### config.mk
export PLATFORM = ihp-sg13g2
export DESIGN_NAME = traffic_light_safety_monitor
export DESIGN_NICKNAME = d
export VERILOG_FILES = /design/src/rtl/traffic_light_safety_monitor.sv
export SDC_FILE = /design/constraint.sdc
export NUM_CORES = 1
export LEC_CHECK = 0
export ABC_AREA = 1
export ABC_CLOCK_PERIOD_IN_PS = 1600
export BUFFER_PORTS_ARGS = -buffer_cell sg13g2_buf_2
export CAP_MARGIN = 40
export CELL_PAD_IN_SITES_DETAIL_PLACEMENT = 1
export CELL_PAD_IN_SITES_GLOBAL_PLACEMENT = 1
export CORE_MARGIN = 24
export CORE_UTILIZATION = 45
export DETAILED_ROUTE_END_ITERATION = 6
export GPL_ROUTABILITY_DRIVEN = 0
export PLACE_DENSITY_LB_ADDON = 0.1
export SETUP_SLACK_MARGIN = 0.15
export SKIP_LAST_GASP = 1
export SLEW_MARGIN = 10
export SYNTH_ARGS = -nofsm -noshare
export SYNTH_HDL_FRONTEND = slang
export SYNTH_SLANG_ARGS = --single-unit
### constraint.sdc
create_clock -name clk -period 1.6 [get_ports clk]
set_clock_uncertainty 0.15 [all_clocks]
set_input_delay 0.08 -clock clk [delete_from_list [all_inputs] [get_ports clk]]
set_output_delay 0.08 -clock clk [all_outputs]
set_load 0.02 [all_outputs]
### src/rtl/traffic_light_safety_monitor.sv
// Receive-side safety checker for the four lamp buses. Passes lamp drives through registered
// and forces a flashing-red pattern after the first encoding, conflict, order, dwell or stall violation.
module traffic_light_safety_monitor #(
    parameter int unsigned MIN_Y      = 3,
    parameter int unsigned MAX_ALLRED = 16,
    parameter int unsigned FLASH_HALF = 4
) (
    input  logic       clk,
    input  logic       rst,
    input  logic [2:0] light_M1,
    input  logic [2:0] light_M2,
    input  logic [2:0] light_MT,
    input  logic [2:0] light_S,
    input  logic       clr,
    output logic [2:0] lamp_M1,
    output logic [2:0] lamp_M2,
    output logic [2:0] lamp_MT,
    output logic [2:0] lamp_S,
    output logic       fault,
    output logic [3:0] fault_code,
    output logic [1:0] fault_lane
);

    localparam int unsigned YW = $clog2(MIN_Y + 2);
    localparam int unsigned AW = $clog2(MAX_ALLRED + 2);
    localparam int unsigned FW = $clog2(FLASH_HALF + 2);

    localparam logic [2:0] RED  = 3'b100;
    localparam logic [2:0] YEL  = 3'b010;
    localparam logic [2:0] GRN  = 3'b001;
    localparam logic [2:0] DARK = 3'b000;

    localparam logic [3:0] FC_NONE     = 4'd0;
    localparam logic [3:0] FC_ENC      = 4'd1;
    localparam logic [3:0] FC_CONFLICT = 4'd2;
    localparam logic [3:0] FC_TRANS    = 4'd3;
    localparam logic [3:0] FC_SHORT_Y  = 4'd4;
    localparam logic [3:0] FC_STALL    = 4'd5;

    localparam logic [YW-1:0] Y_SAT  = YW'(MIN_Y);
    localparam logic [AW-1:0] A_LIM  = AW'(MAX_ALLRED);
    localparam logic [AW-1:0] A_SAT  = AW'(MAX_ALLRED + 1);
    localparam logic [FW-1:0] F_LAST = FW'(FLASH_HALF - 1);

    // Lane order: 0 M1, 1 M2, 2 MT, 3 S
    logic [2:0]    cur    [4];
    logic [2:0]    prev   [4];
    logic [YW-1:0] ycnt   [4];
    logic [YW-1:0] ycnt_d [4];
    logic [2:0]    lamp_d [4];
    logic [AW-1:0] acnt, acnt_d;
    logic [FW-1:0] hcnt, hcnt_d;
    logic          phase, phase_d;
    logic          fault_d;
    logic [3:0]    code_d;
    logic [1:0]    lane_d;
    logic          all_red, viol;
    logic [3:0]    vcode;
    logic [1:0]    vlane;

    assign cur[0] = light_M1;
    assign cur[1] = light_M2;
    assign cur[2] = light_MT;
    assign cur[3] = light_S;

    function automatic logic is_onehot(input logic [2:0] v);
        return (v == RED) || (v == YEL) || (v == GRN);
    endfunction

    function automatic logic legal_step(input logic [2:0] p, input logic [2:0] c);
        return ((p == GRN) && (c == YEL)) || ((p == YEL) && (c == RED)) ||
               ((p == RED) && (c == GRN));
    endfunction

    // Violation detect; later assignments override, so codes are walked from highest to lowest
    always_comb begin
        all_red = 1'b1;
        vcode   = FC_NONE;
        vlane   = 2'd0;
        for (int i = 0; i < 4; i++) all_red = all_red && (cur[i] == RED);
        if (all_red && (acnt >= A_LIM)) begin
            vcode = FC_STALL;
            vlane = 2'd0;
        end
        for (int i = 3; i >= 0; i--) begin
            if ((prev[i] == YEL) && (cur[i] == RED) && (ycnt[i] < Y_SAT)) begin
                vcode = FC_SHORT_Y;
                vlane = 2'(i);
            end
        end
        for (int i = 3; i >= 0; i--) begin
            if (is_onehot(cur[i]) && (cur[i] != prev[i]) && !legal_step(prev[i], cur[i])) begin
                vcode = FC_TRANS;
                vlane = 2'(i);
            end
        end
        if ((cur[3] != RED) && ((cur[0] != RED) || (cur[1] != RED) || (cur[2] != RED))) begin
            vcode = FC_CONFLICT;
            vlane = 2'd3;
        end
        if ((cur[2] != RED) && (cur[1] != RED)) begin
            vcode = FC_CONFLICT;
            vlane = 2'd2;
        end
        for (int i = 3; i >= 0; i--) begin
            if (!is_onehot(cur[i])) begin
                vcode = FC_ENC;
                vlane = 2'(i);
            end
        end
        viol = (vcode != FC_NONE);
    end

    // Next-state: dwell counters, fault latch, flash timing and lamp drive
    always_comb begin
        fault_d = fault;
        code_d  = fault_code;
        lane_d  = fault_lane;
        hcnt_d  = '0;
        phase_d = 1'b0;
        acnt_d  = '0;
        for (int i = 0; i < 4; i++) begin
            ycnt_d[i] = '0;
            lamp_d[i] = cur[i];
        end

        for (int i = 0; i < 4; i++) begin
            if (cur[i] == YEL) ycnt_d[i] = (ycnt[i] == Y_SAT) ? Y_SAT : ycnt[i] + 1'b1;
        end
        if (all_red) acnt_d = (acnt == A_SAT) ? A_SAT : acnt + 1'b1;

        if (viol && (!fault || clr)) begin
            fault_d = 1'b1;
            code_d  = vcode;
            lane_d  = vlane;
        end else if (clr) begin
            fault_d = 1'b0;
            code_d  = FC_NONE;
            lane_d  = 2'd0;
        end

        // Flash phase restarts on red whenever the fault is newly raised
        if (fault_d && fault) begin
            if (hcnt == F_LAST) begin
                hcnt_d  = '0;
                phase_d = ~phase;
            end else begin
                hcnt_d  = hcnt + 1'b1;
                phase_d = phase;
            end
        end

        if (fault_d) begin
            for (int i = 0; i < 4; i++) lamp_d[i] = phase_d ? DARK : RED;
        end
    end

    always_ff @(posedge clk or negedge rst) begin
        if (!rst) begin
            for (int i = 0; i < 4; i++) begin
                prev[i] <= RED;
                ycnt[i] <= '0;
            end
            acnt       <= '0;
            hcnt       <= '0;
            phase      <= 1'b0;
            fault      <= 1'b0;
            fault_code <= FC_NONE;
            fault_lane <= 2'd0;
            lamp_M1    <= RED;
            lamp_M2    <= RED;
            lamp_MT    <= RED;
            lamp_S     <= RED;
        end else begin
            for (int i = 0; i < 4; i++) begin
                prev[i] <= cur[i];
                ycnt[i] <= ycnt_d[i];
            end
            acnt       <= acnt_d;
            hcnt       <= hcnt_d;
            phase      <= phase_d;
            fault      <= fault_d;
            fault_code <= code_d;
            fault_lane <= lane_d;
            lamp_M1    <= lamp_d[0];
            lamp_M2    <= lamp_d[1];
            lamp_MT    <= lamp_d[2];
            lamp_S     <= lamp_d[3];
        end
    end

endmodule

# --- After elaboration in Yosys (flattened, before gate mapping) ---
# Cells that the tools add are included.
word_totals:
  reg_bits: 52
  input_bits: 15
  output_inout_bits: 19
  wordCells: 177
classes:
  addsub: 6
  magnitude_cmp: 5
  n_eq_ne: 38
  muxes: 51
  bitwise_logic: 1
  n_reduce_logical: 58
ops:
  columns: ["operator", "n"]
  rows:
  - ["$mux W4", 14]
  - ["$mux W3", 14]
  - ["$eq A3 B2 Y1 const B", 13]
  - ["$logic_and A1 B1 Y1", 32]
  - ["$mux W2", 16]
  - ["$eq A3 B1 Y1 const B", 8]
  - ["$eq A3 B3 Y1 const B", 8]
  - ["$logic_or A1 B1 Y1", 19]
  - ["$add A3 B1 Y3 const B", 5]
  - ["$lt A3 B2 Y1 const B", 4]
  - ["$mux W12", 1]
  - ["$ne A3 B3 Y1", 4]
  - ["$ne A3 B3 Y1 const B", 4]
  - ["$mux W5", 2]
  - ["$add A5 B1 Y5 const B", 1]
  - ["$eq A5 B5 Y1 const B", 1]
  - ["$ge A5 B5 Y1 const B", 1]
  - ["$logic_not A1 Y1", 5]
  - ["$mux W1", 4]
  - ["$reduce_bool A4 Y1", 1]
  - ["$reduce_bool A2 Y1", 1]
  - ["$not A1 Y1", 1]

# --- Logic depth before layout (Yosys ltp) ---
# Gate-level depths: netlist of run 1.
depth:
  depth_word: 27
  depth_mapped: 18
  mapped_depth_nobuf: 18

# --- Worst setup path after synthesis of run 1 ---
# OpenSTA, ideal clock, no wires.
synth_timing:
  path_kind: "reg2reg"
  startpoint: "register prev[11] (netlist bit)"
  endpoint: "register hcnt[1]"
  arrival_ns: 1.139
  t_required_ns: 1.331
  slack_ns: 0.192
  stages_incl_launch_ff: 13
  n_path_buf: 1
  synth_period_minus_slack_ns: 1.408
  cell_sequence: "dfrbpq_1 nor2b_1 nand3_1 nor2b_1 nand3_1 nand2_2 nor2_2 nand2_1 nor2_2 nand4_1 buf_4 nand2_2 nor3_1"
synth_via:
  elab_chain_len: 19
  elab_cells_between_ends: 29
synth_lines:
  columns: ["item", "line_no", "text"]
  rows:
  - ["start: declaration", "47", "logic [2:0] prev [4];"]
  - ["start signal: indexed assignment", "176", "prev[i] <= cur[i];"]
  - ["$eq A3 B2 Y1", "71, 86", null]
  - ["$logic_and A1 B1 Y1", "71, 86", null]
  - ["$logic_and A1 B1 Y1", "86", "if ((prev[i] == YEL) && (cur[i] == RED) && (ycnt[i] < Y_SAT)) begin"]
  - ["$mux W4", "86", null]
  - ["$mux W4 (3 in series)", "92", "if (is_onehot(cur[i]) && (cur[i] != prev[i]) && !legal_step(prev[i], cur[i])) begin"]
  - ["$mux W4 *", "92", null]
  - ["$mux W4 *", "97", "if ((cur[3] != RED) && ((cur[0] != RED) || (cur[1] != RED) || (cur[2] != RED))) begin"]
  - ["$mux W4 *", "101", "if ((cur[2] != RED) && (cur[1] != RED)) begin"]
  - ["$mux W4 * (4 in series)", "106", "if (!is_onehot(cur[i])) begin"]
  - ["$reduce_bool A4 Y1 *", "111", "viol = (vcode != FC_NONE);"]
  - ["$logic_and A1 B1 Y1 *", "132", "if (viol && (!fault || clr)) begin"]
  - ["$mux W1 *", "132", null]
  - ["named net fault_d", "54", "logic fault_d;"]
  - ["$logic_and A1 B1 Y1 *", "143", "if (fault_d && fault) begin"]
  - ["$mux W3 *", "143", null]
  - ["named net hcnt_d[1]", "52", "logic [FW-1:0] hcnt, hcnt_d;"]
  - ["end signal: assignment", "180", "hcnt <= hcnt_d;"]
  - ["end: declaration", "52", null]
# The timed path passes the listed nets; every way through them passes the cells marked *.
# A chain may end at the register's enable or synchronous reset.

# --- Final worst setup path of run 1 ---
layout_timing:
  startpoint: "register prev[8] (netlist bit)"
  endpoint: "register fault_code[2]"
layout_via:
  elab_chain_len: 18
  elab_cells_between_ends: 29
layout_lines:
  columns: ["item", "line_no", "text"]
  rows:
  - ["$eq A3 B2 Y1", "71, 86", null]
  - ["$logic_and A1 B1 Y1", "71, 86", null]
  - ["$logic_and A1 B1 Y1", "86", null]
  - ["$mux W4 (2 in series)", "86", null]
  - ["$mux W4 (2 in series)", "92", null]
  - ["$mux W4 * (2 in series)", "92", null]
  - ["$mux W4 *", "97", null]
  - ["$mux W4 *", "101", null]
  - ["$mux W4 * (4 in series)", "106", null]
  - ["$reduce_bool A4 Y1", "111", null]
  - ["$logic_and A1 B1 Y1", "132", null]
  - ["$mux W4 / $reduce_bool A2 Y1 (equally long branches)", null, null]
  - ["end signal: assignment", "183", "fault_code <= code_d;"]
  - ["end: declaration", "20", "output logic [3:0] fault_code,"]
# Every way passes the cells marked *; elsewhere a longest branch is shown, timed or not.

==> flow_summary_export.csv, run 1 <==
group,metric,value,unit
finish,sequential_cell_area,0.00251,sq mm
power,comb_power_share,15.3,%
flow_run,maxCapViolations,0,
outcome,outcome,"complete, but fails checks",
finish,final_cell_count_no_fill,472,
finish,layout-drive-gt1-share,23.7,%
timing,max_slew_margin,89.7,%
power,power_report.internal_total,2.22,mW
power,p_per_area,441,mW/mm^2
route,finalWirelength,12700,microns
grt,grt_antenna_before_repair,0,
finish,post-route-util,66.9,%
synthesis,post-synth-top-area-fraction,55.0,%
cts,root_buffer,"sg13g2_buf_4",
route,drt_pre_antenna_iters,4,
grt,grt.total_usage,7.12,%
synthesis,synth_fp_nets,322,
finish,n_fill_cell,664,
power,power.switching_fraction,20.6,%
route,final_antenna_net_count,0,
timing,layout_setup_ws,-0.270,ns
synthesis,synth_common_cells,"sg13g2_nand2_1 (65), sg13g2_dfrbpq_1 (51), sg13g2_inv_1 (43)",
worst_hold_path,timing.hold.worst.class,"input port to register",
placed_design,detailed_place.area,0.00537,sq mm
cts,clock_sink_count,51,
synthesis,synthesized_area_per_cell,14.8,sq um
power,total_leakage_power,179,nW
die,tap_cells,0,
cts,cts_htree_levels,3,
timing,final-max-slew-violation-count,0,
power,totalPowerFinal,2.80,mW
synthesis,number_of_distinct_library_cells_after_synthesis,25,
placed_design,io_buffer_count,32,
setup_path,critical_path.reg2reg.startpoint,"prev[8]",
setup_path,cp-start-kind,"register",
synthesis,synthesis.yosys.warnings,1,
synthesis,synth_compound_gate_area_share,4.66,%
synthesis,gate_count_post_synth,307,
placed_design,placed_cells_incl_taps,411,
die,core_area,0.00948,sq mm
timing,total_negative_setup_slack,-4.20,ns
die,std_cell_rows,25,
timing,layout_worst_path_cycle_share,117,%
synthesis,ys_dominant_reg_cell,"sg13g2_dfrbpq_1",
setup_path,crit_path_end_kind,"register",
die,area_of_the_die,0.0221,sq mm
die,total_i_o_pin_count,34,
cts,worst_setup_hold_path_clk_slew,0.06,ns
finish,area_delta_synth_final,39.5,%
cts,cts_buffer_depth,2,
synthesis,synthMuxAreaShare,0,%
timing,report.final.hold_viol_count,0,
synthesis,seq_area_frac_synth,55.0,%
route,detailroute.wirelength.metal4,720,microns
die,initial_core_util,48.0,%
setup_path,worstPathArrival,1.84,ns
grt,grt_first_pass_wirelength,17800,microns
worst_hold_path,hold_sp,"light_S[1]",
finish,area_of_the_multi_input_gates,0.00186,sq mm
finish,finalInstanceArea,0.00634,sq mm
die,die_x,149,microns
route,route.layer.metal2.wl,7440,microns
setup_path,crit_start,"prev[8]",
setup_path,timing.critical_path.required,1.57,ns
finish,nets,484,
power,power.ir.vdd_worst,0.00547,V
timing,rsz0062_at_grt,"true",
power,clkPwrFrac,18.9,%
route,initialDrtViolationCount,186,
outcome,violations,"negative setup slack",
finish,antenna_cells,0,
synthesis,post_synth_and_or_nand_nor_area_fraction,32.0,%
setup_path,critical_path.max_fanout,3,
synthesis,dominant_combinational_cell_family_by_area_after_synthesis,"simple AND/OR/NAND/NOR gates",
synthesis,syn_area,0.00455,sq mm
cts,worst_skew_pair.late_latency,0.24,ns
grt,number_of_global_route_vias_before_repair,2749,
grt,overflow,0,
grt,pin_count_of_the_biggest_net_entering_global_routing,9,
timing,timing.final.crit_period,1.87,ns
timing,worst_slew_pin_slew,0.257,ns
power,power_switching,0.577,mW
route,drt_wl_cell,27.0,microns
synthesis,synth.most_common_cell,"sg13g2_nand2_1",
route,vias_per_cell,5.84,
setup_path,worst-r2r-setup-slack,-0.27,ns
setup_path,critical_path_class,"register to register",
synthesis,yosysTopAreaCell,"sg13g2_dfrbpq_1",
die,die_h,149,microns
power,power.sequential.fraction,65.8,%
route,dr_total_vias,2757,
synthesis,synth_xor_area_share,1.60,%
synthesis,netlist_top_cells_area,"sg13g2_dfrbpq_1 (55%), sg13g2_nand2_1 (10%), sg13g2_nor2_1 (6.7%), sg13g2_inv_1 (5.1%), sg13g2_nand3_1 (4.8%)",
cts,numCtsBuffers,9,
timing,max_clock_freq,535,MHz
cts,clock_tree_from_tritoncts,"done",
timing,pins_over_their_fanout_limit,0,
route,residual_drc_count,0,
route,dr_wl_metal3,4570,microns
placed_design,post_detailed_placement_half_perimeter_wirelength,7170,microns
synthesis,register_bit_count_reported_by_yosys,51,
timing,setup_viol,22,
## layout make-up
cell class,instances,share of cell area [%]
Inverter,49,4.66
Multi-Input combinational cell,204,29.3
Tie cell,1,0.114
Sequential cell,51,39.6
Clock inverter,5,0.429
Clock buffer,9,2.06
Timing Repair Buffer,153,23.9
## worst paths after layout
check	depth (start not counted)	endpoint
max in group asynchronous	4	lamp_M1[1]
worst max register to register	17	fault_code[2]
min in group asynchronous	2	acnt[3]
worst min register to register	1	ycnt[0]
worst max-delay path	17	fault_code[2]
worst min-delay path	4	ycnt[0]
## state kept, by name, indices dropped and copies added (netlist names)
signal,flops
acnt,5
fault,1
fault_code,3
fault_lane,2
hcnt,3
lamp_M1,3
lamp_M2,3
lamp_MT,3
lamp_S,3
phase,1
prev,12
ycnt,12
## power groups by stage
stage	clock network, mW	registers (mW)	logic [mW]
5_1_grt	0.577	1.84	0.470
2_1_floorplan	0	1.86	0.149
4_1_cts	0.518	1.84	0.387
6_report	0.528	1.84	0.428
3_5_place_dp	0	1.86	0.297
3_3_place_gp	0	1.85	0.291
## what timing repair did
action,CTS,global route
hold endpoints to repair,31,0
setup buffers,20,6
pin swaps,15,13
resized for setup,44,14
endpoints found under the setup margin,22,22
hold buffers,21,0
cloned,0,0
## layout by cell type (no fill, tap or decap), drive strengths merged, types with 8 or more instances in the layout
master,instances
nor3,19
dlygate4sd3,21
nor2,45
nor2b,8
a21oi,10
nand2,68
inv,54
dfrbpq,51
nand3,24
buf,141
## critical path: stages (launching register included)
cell	delay, ns
sg13g2_dfrbpq_1	0.20
sg13g2_inv_2	0.04
sg13g2_buf_2	0.09
sg13g2_a22oi_1	0.10
sg13g2_nand3_1	0.09
sg13g2_nand3_1	0.08
sg13g2_buf_2	0.09
sg13g2_nand2_2	0.05
sg13g2_nor2_2	0.10
sg13g2_buf_1	0.10
sg13g2_buf_1	0.07
sg13g2_buf_1	0.07
sg13g2_buf_1	0.07
sg13g2_buf_1	0.07
sg13g2_buf_1	0.07
sg13g2_buf_1	0.08
sg13g2_nand4_1	0.14
sg13g2_nand2_1	0.07
## cell families after synthesis
group / count (synthesis)
AND/OR/NAND/NOR: 177
flip-flops: 51
buffers and inverters: 51
AO/OA/AOI/OAI: 22
XOR/XNOR: 5
other: 1
## per-layer routing
layer / up-vias / global-route usage [%] / share of wire, %
Metal4: 2 / 0.0836 / 5.7
Metal5: - / 0 / 0.055
Metal3: 101 / 9.63 / 36
Metal2: 1316 / 20.0 / 58
Metal1: 1338 / - / -
## stage by stage
stage,hold slack (ns),setup WS (ns)
6_report,0.0154,-0.270
2_1_floorplan,-0.0378,0.192
5_1_grt,0.0333,-0.362
4_1_cts,0.000727,0.00128
3_5_place_dp,0.0433,-0.100
3_3_place_gp,0.0404,-0.0337
Power figures use the tool's default switching activity.
==> run 2: changes to the inputs <==
RECOVER_POWER = 25   (was default)
==> run 2 against run 1 <==
Net effect:
- routed wire length about the same
- power about the same
- flip-flop and latch count is the same
- critical endpoint unchanged
- the run still ends with negative setup slack unresolved
- setup slack improved by 0.0011 ns
- non-clock buffer count stayed put
- largest power group unchanged
- fmax about the same
- cell area down 0.34%
==> flow_summary_export.csv, run 2 (synthesized netlist as in run 1, its figures left out) <==
group,metric,value,unit
setup_path,critical_path.reg2reg.endpoint,"fault_code[2]",
finish,antenna_cells,0,
setup_path,critical_path.max_fanout,3,
cts,clock_tree_from_tritoncts,"done",
placed_design,post_detailed_placement_half_perimeter_wirelength,7170,microns
setup_path,worstPathArrival,1.84,ns
power,p_per_area,442,mW/mm^2
setup_path,cp_common_cell,"sg13g2_buf_1",
finish,largestRegisters,"prev: 12 flops, ycnt: 12 flops, acnt: 5 flops",
timing,report.final.hold_viol_count,0,
setup_path,critPathTopFamily,"buffers and inverters",
route,vias_per_cell,5.88,
timing,final-max-slew-violation-count,0,
placed_design,pre_cts_slack,-0.100,ns
die,area_of_the_die,0.0221,sq mm
setup_path,critical_path_buf_inv_count,10,
timing,setup_viol,22,
finish,area_of_the_multi_input_gates,0.00186,sq mm
route,initialDrtViolationCount,152,
route,final_antenna_net_count,0,
timing,pins_over_their_fanout_limit,0,
cts,root_buffer,"sg13g2_buf_4",
timing,rsz0062_at_grt,"true",
route,drt_pre_antenna_iters,4,
finish,n_fill_cell,668,
cts,worst_setup_hold_path_clk_slew,0.06,ns
power,totalPowerFinal,2.80,mW
grt,grt_first_pass_wirelength,17800,microns
grt,pin_count_of_the_biggest_net_entering_global_routing,9,
grt,grt_antenna_before_repair,0,
timing,max_clock_freq,535,MHz
flow_run,maxCapViolations,0,
timing,timing.final.crit_period,1.87,ns
cts,worst_skew_pair.late_latency,0.24,ns
finish,area_delta_synth_final,39.0,%
setup_path,crit_path_end_kind,"register",
power,total_leakage_power,179,nW
route,finalWirelength,12700,microns
grt,number_of_global_route_vias_before_repair,2749,
grt,grt.total_usage,7.12,%
outcome,outcome,"complete, but fails checks",
outcome,violations,"negative setup slack",
worst_hold_path,hold-path-endpoint,"ycnt[9]",
die,die_h,149,microns
die,tap_cells,0,
cts,clock_sink_count,51,
setup_path,worst-r2r-setup-slack,-0.27,ns
worst_hold_path,hold_sp,"light_M1[2]",
setup_path,cp-start-kind,"register",
cts,cts_htree_levels,3,
finish,final_cell_mix,"sg13g2_buf_1 (95), sg13g2_nand2_1 (54), sg13g2_dfrbpq_1 (45), sg13g2_inv_1 (43)",
die,total_i_o_pin_count,34,
worst_hold_path,number_of_cells_on_the_worst_hold_path,5,
cts,numCtsBuffers,9,
grt,overflow,0,
setup_path,reg2reg_depth,17,
timing,max_slew_margin,89.7,%
cts,cts_buffer_depth,2,
setup_path,timing.critical_path.cells,"inv_2 > buf_2 > a22oi_1 > nand3_1 > nand3_1 > buf_2 > nand2_2 > nor2_2 > buf_1 > buf_1 > buf_1 > buf_1 > buf_1 > buf_1 > buf_1 > nand4_1 > nand2_1",
die,initial_core_util,48.0,%
setup_path,critical_path_class,"register to register",
finish,nets,484,
route,drt_wl_cell,27.0,microns
timing,layout_worst_path_cycle_share,117,%
timing,worst_slew_pin_slew,0.258,ns
placed_design,io_buffer_count,32,
die,core_area,0.00948,sq mm
die,std_cell_rows,25,
die,die_x,149,microns
setup_path,slowest_stage,"sg13g2_dfrbpq_1",
finish,layout-drive-gt1-share,21.2,%
setup_path,timing.critical_path.required,1.57,ns
route,dr_total_vias,2775,
timing,layout_setup_ws,-0.268,ns
finish,final_common_cell,"sg13g2_buf_1",
setup_path,critical_path.reg2reg.startpoint,"prev[8]",
worst_hold_path,timing.hold.worst.class,"input port to register",
route,residual_drc_count,0,
timing,hold-worst-slack,0.0223,ns
setup_path,slowest_delay,0.20,ns
power,power.ir.vdd_worst,0.00547,V
finish,sequential_cell_area,0.00251,sq mm
## run 2: worst reg2reg max path: stages (launching register included)
cell             delay, ns
sg13g2_dfrbpq_1       0.20
sg13g2_inv_2          0.04
sg13g2_buf_2          0.09
sg13g2_a22oi_1        0.10
sg13g2_nand3_1        0.09
sg13g2_nand3_1        0.08
sg13g2_buf_2          0.09
sg13g2_nand2_2        0.05
sg13g2_nor2_2         0.10
sg13g2_buf_1          0.10
sg13g2_buf_1          0.07
sg13g2_buf_1          0.07
sg13g2_buf_1          0.07
sg13g2_buf_1          0.07
sg13g2_buf_1          0.07
sg13g2_buf_1          0.08
sg13g2_nand4_1        0.14
sg13g2_nand2_1        0.07
## run 2: worst max path at each step
stage / start / to / slack (ns) / cells past startpoint
after floorplan: prev[11] / hcnt[1] / 0.19 / 12
after global placement: light_M1[0] / fault_lane[1] / -0.03 / 14
after detailed placement: light_M1[0] / fault_lane[1] / -0.10 / 14
after CTS: prev[8] / fault_lane[1] / 0.001 / 15
after global routing: prev[8] / fault_code[2] / -0.36 / 17
final: prev[8] / fault_code[2] / -0.27 / 17
## run 2: where the power goes
group / internal (mW) / switching, mW
combinational: 0.184 / 0.241
sequential: 1.82 / 0.0250
clock: 0.218 / 0.314
total: 2.22 / 0.580
## run 2: metal layers
| metal | global-route usage (%) | wire, microns |
|---|---|---|
| Metal5 | 0 | 5 |
| Metal4 | 0.0836 | 701 |
| Metal3 | 9.63 | 4560 |
| Metal2 | 20.0 | 7460 |
## run 2: repair_timing
action	CTS	global route
setup buffers	20	6
hold buffers	21	0
pin swaps	15	13
endpoints found under the setup margin	22	22
hold endpoints to repair	31	0
resized for setup	44	14
## run 2: cell type report
class | instances | area share [%]
inverter | 49 | 4.65
multi-input combinational | 204 | 29.4
sequential | 51 | 39.7
tie | 1 | 0.115
timing repair buffer | 153 | 23.7
clock buffer | 9 | 2.07
clock inverter | 5 | 0.431
## run 2: through the flow
| step | util (%) | setup TNS, ns | cell area, sq um | instances |
|---|---|---|---|---|
| 2_1_floorplan | - | 0 | 4550 | 307 |
| 3_3_place_gp | 56.6 | -0.146 | 5370 | 411 |
| 3_5_place_dp | 56.6 | -1.16 | 5370 | 411 |
| 4_1_cts | 65.7 | 0 | 6230 | 466 |
| 5_1_grt | 66.7 | -6.22 | 6320 | 472 |
| 6_report | 66.7 | -4.26 | 6320 | 472 |
==> run 3: changes to the inputs <==
ABC_AREA = default   (was 1)
CORE_UTILIZATION = 46   (was 45)
MAX_ROUTING_LAYER = Metal4   (was default)
==> run 3 against run 2 <==
Net effect:
- the run now ends clean
- combinational power fell by 13%
- final cell count is 15% lower
- power is 2.7% lower
- critical endpoint is now lamp_M2[0]
- highest routed layer is now Metal4
==> flow_summary_export.csv, run 3 <==
group,metric,value,unit
outcome,outcome,"finished, final reports clean",
synthesis,ys_dominant_reg_cell,"sg13g2_dfrbpq_1",
worst_hold_path,timing.hold.worst.class,"input port to register",
placed_design,detailed_place.area,0.00530,sq mm
cts,worst_setup_hold_path_clk_slew,0.05,ns
synthesis,synthesis.yosys.warnings,1,
setup_path,slowest_delay,0.24,ns
finish,largestRegisters,"prev: 12 flops, ycnt: 12 flops, acnt: 5 flops",
synthesis,gate_count_post_synth,279,
cts,clock_tree_from_tritoncts,"done",
setup_path,slowest_stage,"sg13g2_or4_1",
cts,numCtsBuffers,9,
finish,antenna_cells,0,
synthesis,register_bit_count_reported_by_yosys,51,
timing,max_clock_freq,627,MHz
die,initial_core_util,47.3,%
die,die_h,149,microns
setup_path,timing.critical_path.required,1.57,ns
cts,cts_htree_levels,3,
route,drt_pre_antenna_iters,6,
die,die_x,149,microns
synthesis,yosysTopAreaCell,"sg13g2_dfrbpq_1",
route,finalWirelength,9970,microns
synthesis,synth_common_cells,"sg13g2_dfrbpq_1 (51), sg13g2_nor2_1 (27), sg13g2_nand2_1 (26)",
power,p_per_area,447,mW/mm^2
die,tap_cells,0,
synthesis,synthesized_area_per_cell,16.8,sq um
route,dr_wl_metal3,4200,microns
finish,sequential_cell_area,0.00251,sq mm
flow_run,maxCapViolations,0,
die,total_i_o_pin_count,34,
power,power.ir.vdd_worst,0.00450,V
synthesis,post-synth-top-area-fraction,53.3,%
power,total_leakage_power,233,nW
finish,final_common_cell,"sg13g2_buf_1",
timing,layout_worst_path_cycle_share,99.7,%
finish,final_cell_mix,"sg13g2_buf_1 (52), sg13g2_dfrbpq_1 (44), sg13g2_buf_2 (36), sg13g2_nand2_1 (25)",
setup_path,worstPathArrival,1.56,ns
timing,total_negative_setup_slack,0,ns
synthesis,dominant_combinational_cell_family_by_area_after_synthesis,"simple AND/OR/NAND/NOR gates",
timing,final-max-slew-violation-count,0,
grt,overflow,0,
grt,grt_antenna_before_repair,0,
grt,grt.total_usage,8.71,%
finish,nets,414,
grt,number_of_global_route_vias_before_repair,2518,
route,initialDrtViolationCount,112,
timing,rsz0062_at_grt,"true",
setup_path,timing.critical_path.cells,"nand3b_1 > o21ai_1 > nor3_2 > or4_1 > nor4_2 > and2_2 > buf_8 > and2_1",
cts,clock_sink_count,51,
finish,area_delta_synth_final,29.8,%
setup_path,critical_path.max_fanout,3,
route,final_antenna_net_count,0,
synthesis,synthMuxAreaShare,0.774,%
cts,cts_buffer_depth,2,
finish,n_fill_cell,661,
timing,setup_viol,0,
die,area_of_the_die,0.0222,sq mm
grt,grt_first_pass_wirelength,15600,microns
synthesis,seq_area_frac_synth,53.3,%
synthesis,netlist_top_cells_area,"sg13g2_dfrbpq_1 (53%), sg13g2_o21ai_1 (4.5%), sg13g2_nor2_1 (4.2%), sg13g2_nand2_1 (4.0%), sg13g2_a21oi_1 (3.7%)",
synthesis,number_of_distinct_library_cells_after_synthesis,35,
route,residual_drc_count,0,
synthesis,synth_xor_area_share,3.41,%
route,detailroute.wirelength.metal4,160,microns
timing,max_slew_margin,90.3,%
synthesis,syn_area,0.00469,sq mm
grt,pin_count_of_the_biggest_net_entering_global_routing,9,
route,route.layer.metal2.wl,5610,microns
route,dr_total_vias,2337,
finish,finalInstanceArea,0.00608,sq mm
route,vias_per_cell,5.81,
die,std_cell_rows,26,
timing,worst_slew_pin_slew,0.243,ns
synthesis,synth_fp_nets,294,
synthesis,synth.most_common_cell,"sg13g2_dfrbpq_1",
cts,worst_skew_pair.late_latency,0.24,ns
finish,layout-drive-gt1-share,20.1,%
cts,root_buffer,"sg13g2_buf_4",
timing,timing.final.crit_period,1.59,ns
die,core_area,0.00991,sq mm
route,drt_wl_cell,24.8,microns
setup_path,cp-start-kind,"register",
synthesis,synth_compound_gate_area_share,12.5,%
timing,report.final.hold_viol_count,0,
setup_path,crit_path_end_kind,"register",
timing,pins_over_their_fanout_limit,0,
setup_path,critical_path_class,"register to register",
placed_design,io_buffer_count,32,
synthesis,post_synth_and_or_nand_nor_area_fraction,25.7,%
placed_design,post_detailed_placement_half_perimeter_wirelength,7280,microns
finish,area_of_the_multi_input_gates,0.00209,sq mm
run 3: layout make-up:
type,instances,share of cell area (%)
sequential,51,41.3
multi-input combinational,201,34.3
timing repair buffer,115,19.6
clock buffer,9,2.15
inverter,20,2.03
clock inverter,5,0.447
tie,1,0.119
run 3: layer usage:
layer	track usage, %	up-vias	share of wire, %
Metal1	-	1236	-
Metal2	16.4	1066	56
Metal3	9.50	35	42
Metal4	0	0	1.6
Metal5	-	-	0
run 3: worst paths after layout:
| check | from | end | depth (start not counted) | slack, ns |
|---|---|---|---|---|
| setup / recovery | prev[3] | lamp_M2[0] | 8 | 0.005 |
| hold reg to reg | hcnt[0] | hcnt[0] | 1 | 0.14 |
| setup reg to reg | prev[3] | lamp_M2[0] | 8 | 0.005 |
| hold / removal | light_M2[2] | ycnt[8] | 3 | 0.01 |
| min in group asynchronous | rst | prev[7] | 2 | 0.35 |
| max in group asynchronous | rst | acnt[1] | 4 | 0.49 |
run 3: metrics by stage:
step / hold slack [ns] / total power, mW / std cells / setup slack [ns] / util, %
2_1_floorplan: -0.0378 / 2.04 / 279 / 0.155 / -
3_3_place_gp: 0.0727 / 2.19 / 354 / -0.0127 / 53.5
3_5_place_dp: 0.0721 / 2.19 / 354 / -0.0568 / 53.5
4_1_cts: 0.00868 / 2.73 / 397 / 0.0288 / 60.4
5_1_grt: 0.0106 / 2.84 / 402 / -0.0810 / 61.4
6_report: 0.0150 / 2.72 / 402 / 0.00527 / 61.4
run 3: worst max-delay path, delay by kind of cell (launching register included):
family	cells	cell delay, ns
buffers and inverters	1	0.10
and+or+nand+nor	6	0.90
DFF	1	0.20
AOI/OAI and AO/OA	1	0.14
run 3: timing repair:
| item | 4_1_cts | 5_1_grt |
|---|---|---|
| hold endpoints to repair | 36 | 0 |
| gates resized for setup | 18 | 14 |
| setup buffers | 7 | 5 |
| pin swaps | 14 | 12 |
| endpoints found under the setup margin | 22 | 22 |
| hold buffers | 22 | 0 |
run 3: power breakdown:
group	total (mW)	switching, mW	internal [mW]
logic	0.370	0.201	0.169
clock network	0.506	0.289	0.217
registers	1.85	0.0230	1.82
run 3: logic make-up after synthesis:
family / Yosys count
AOI/OAI and AO/OA: 58
xor gates and xnor gates: 11
buffers and inverters: 26
DFF: 51
muxes: 2
other: 1
and+or+nand+nor: 130
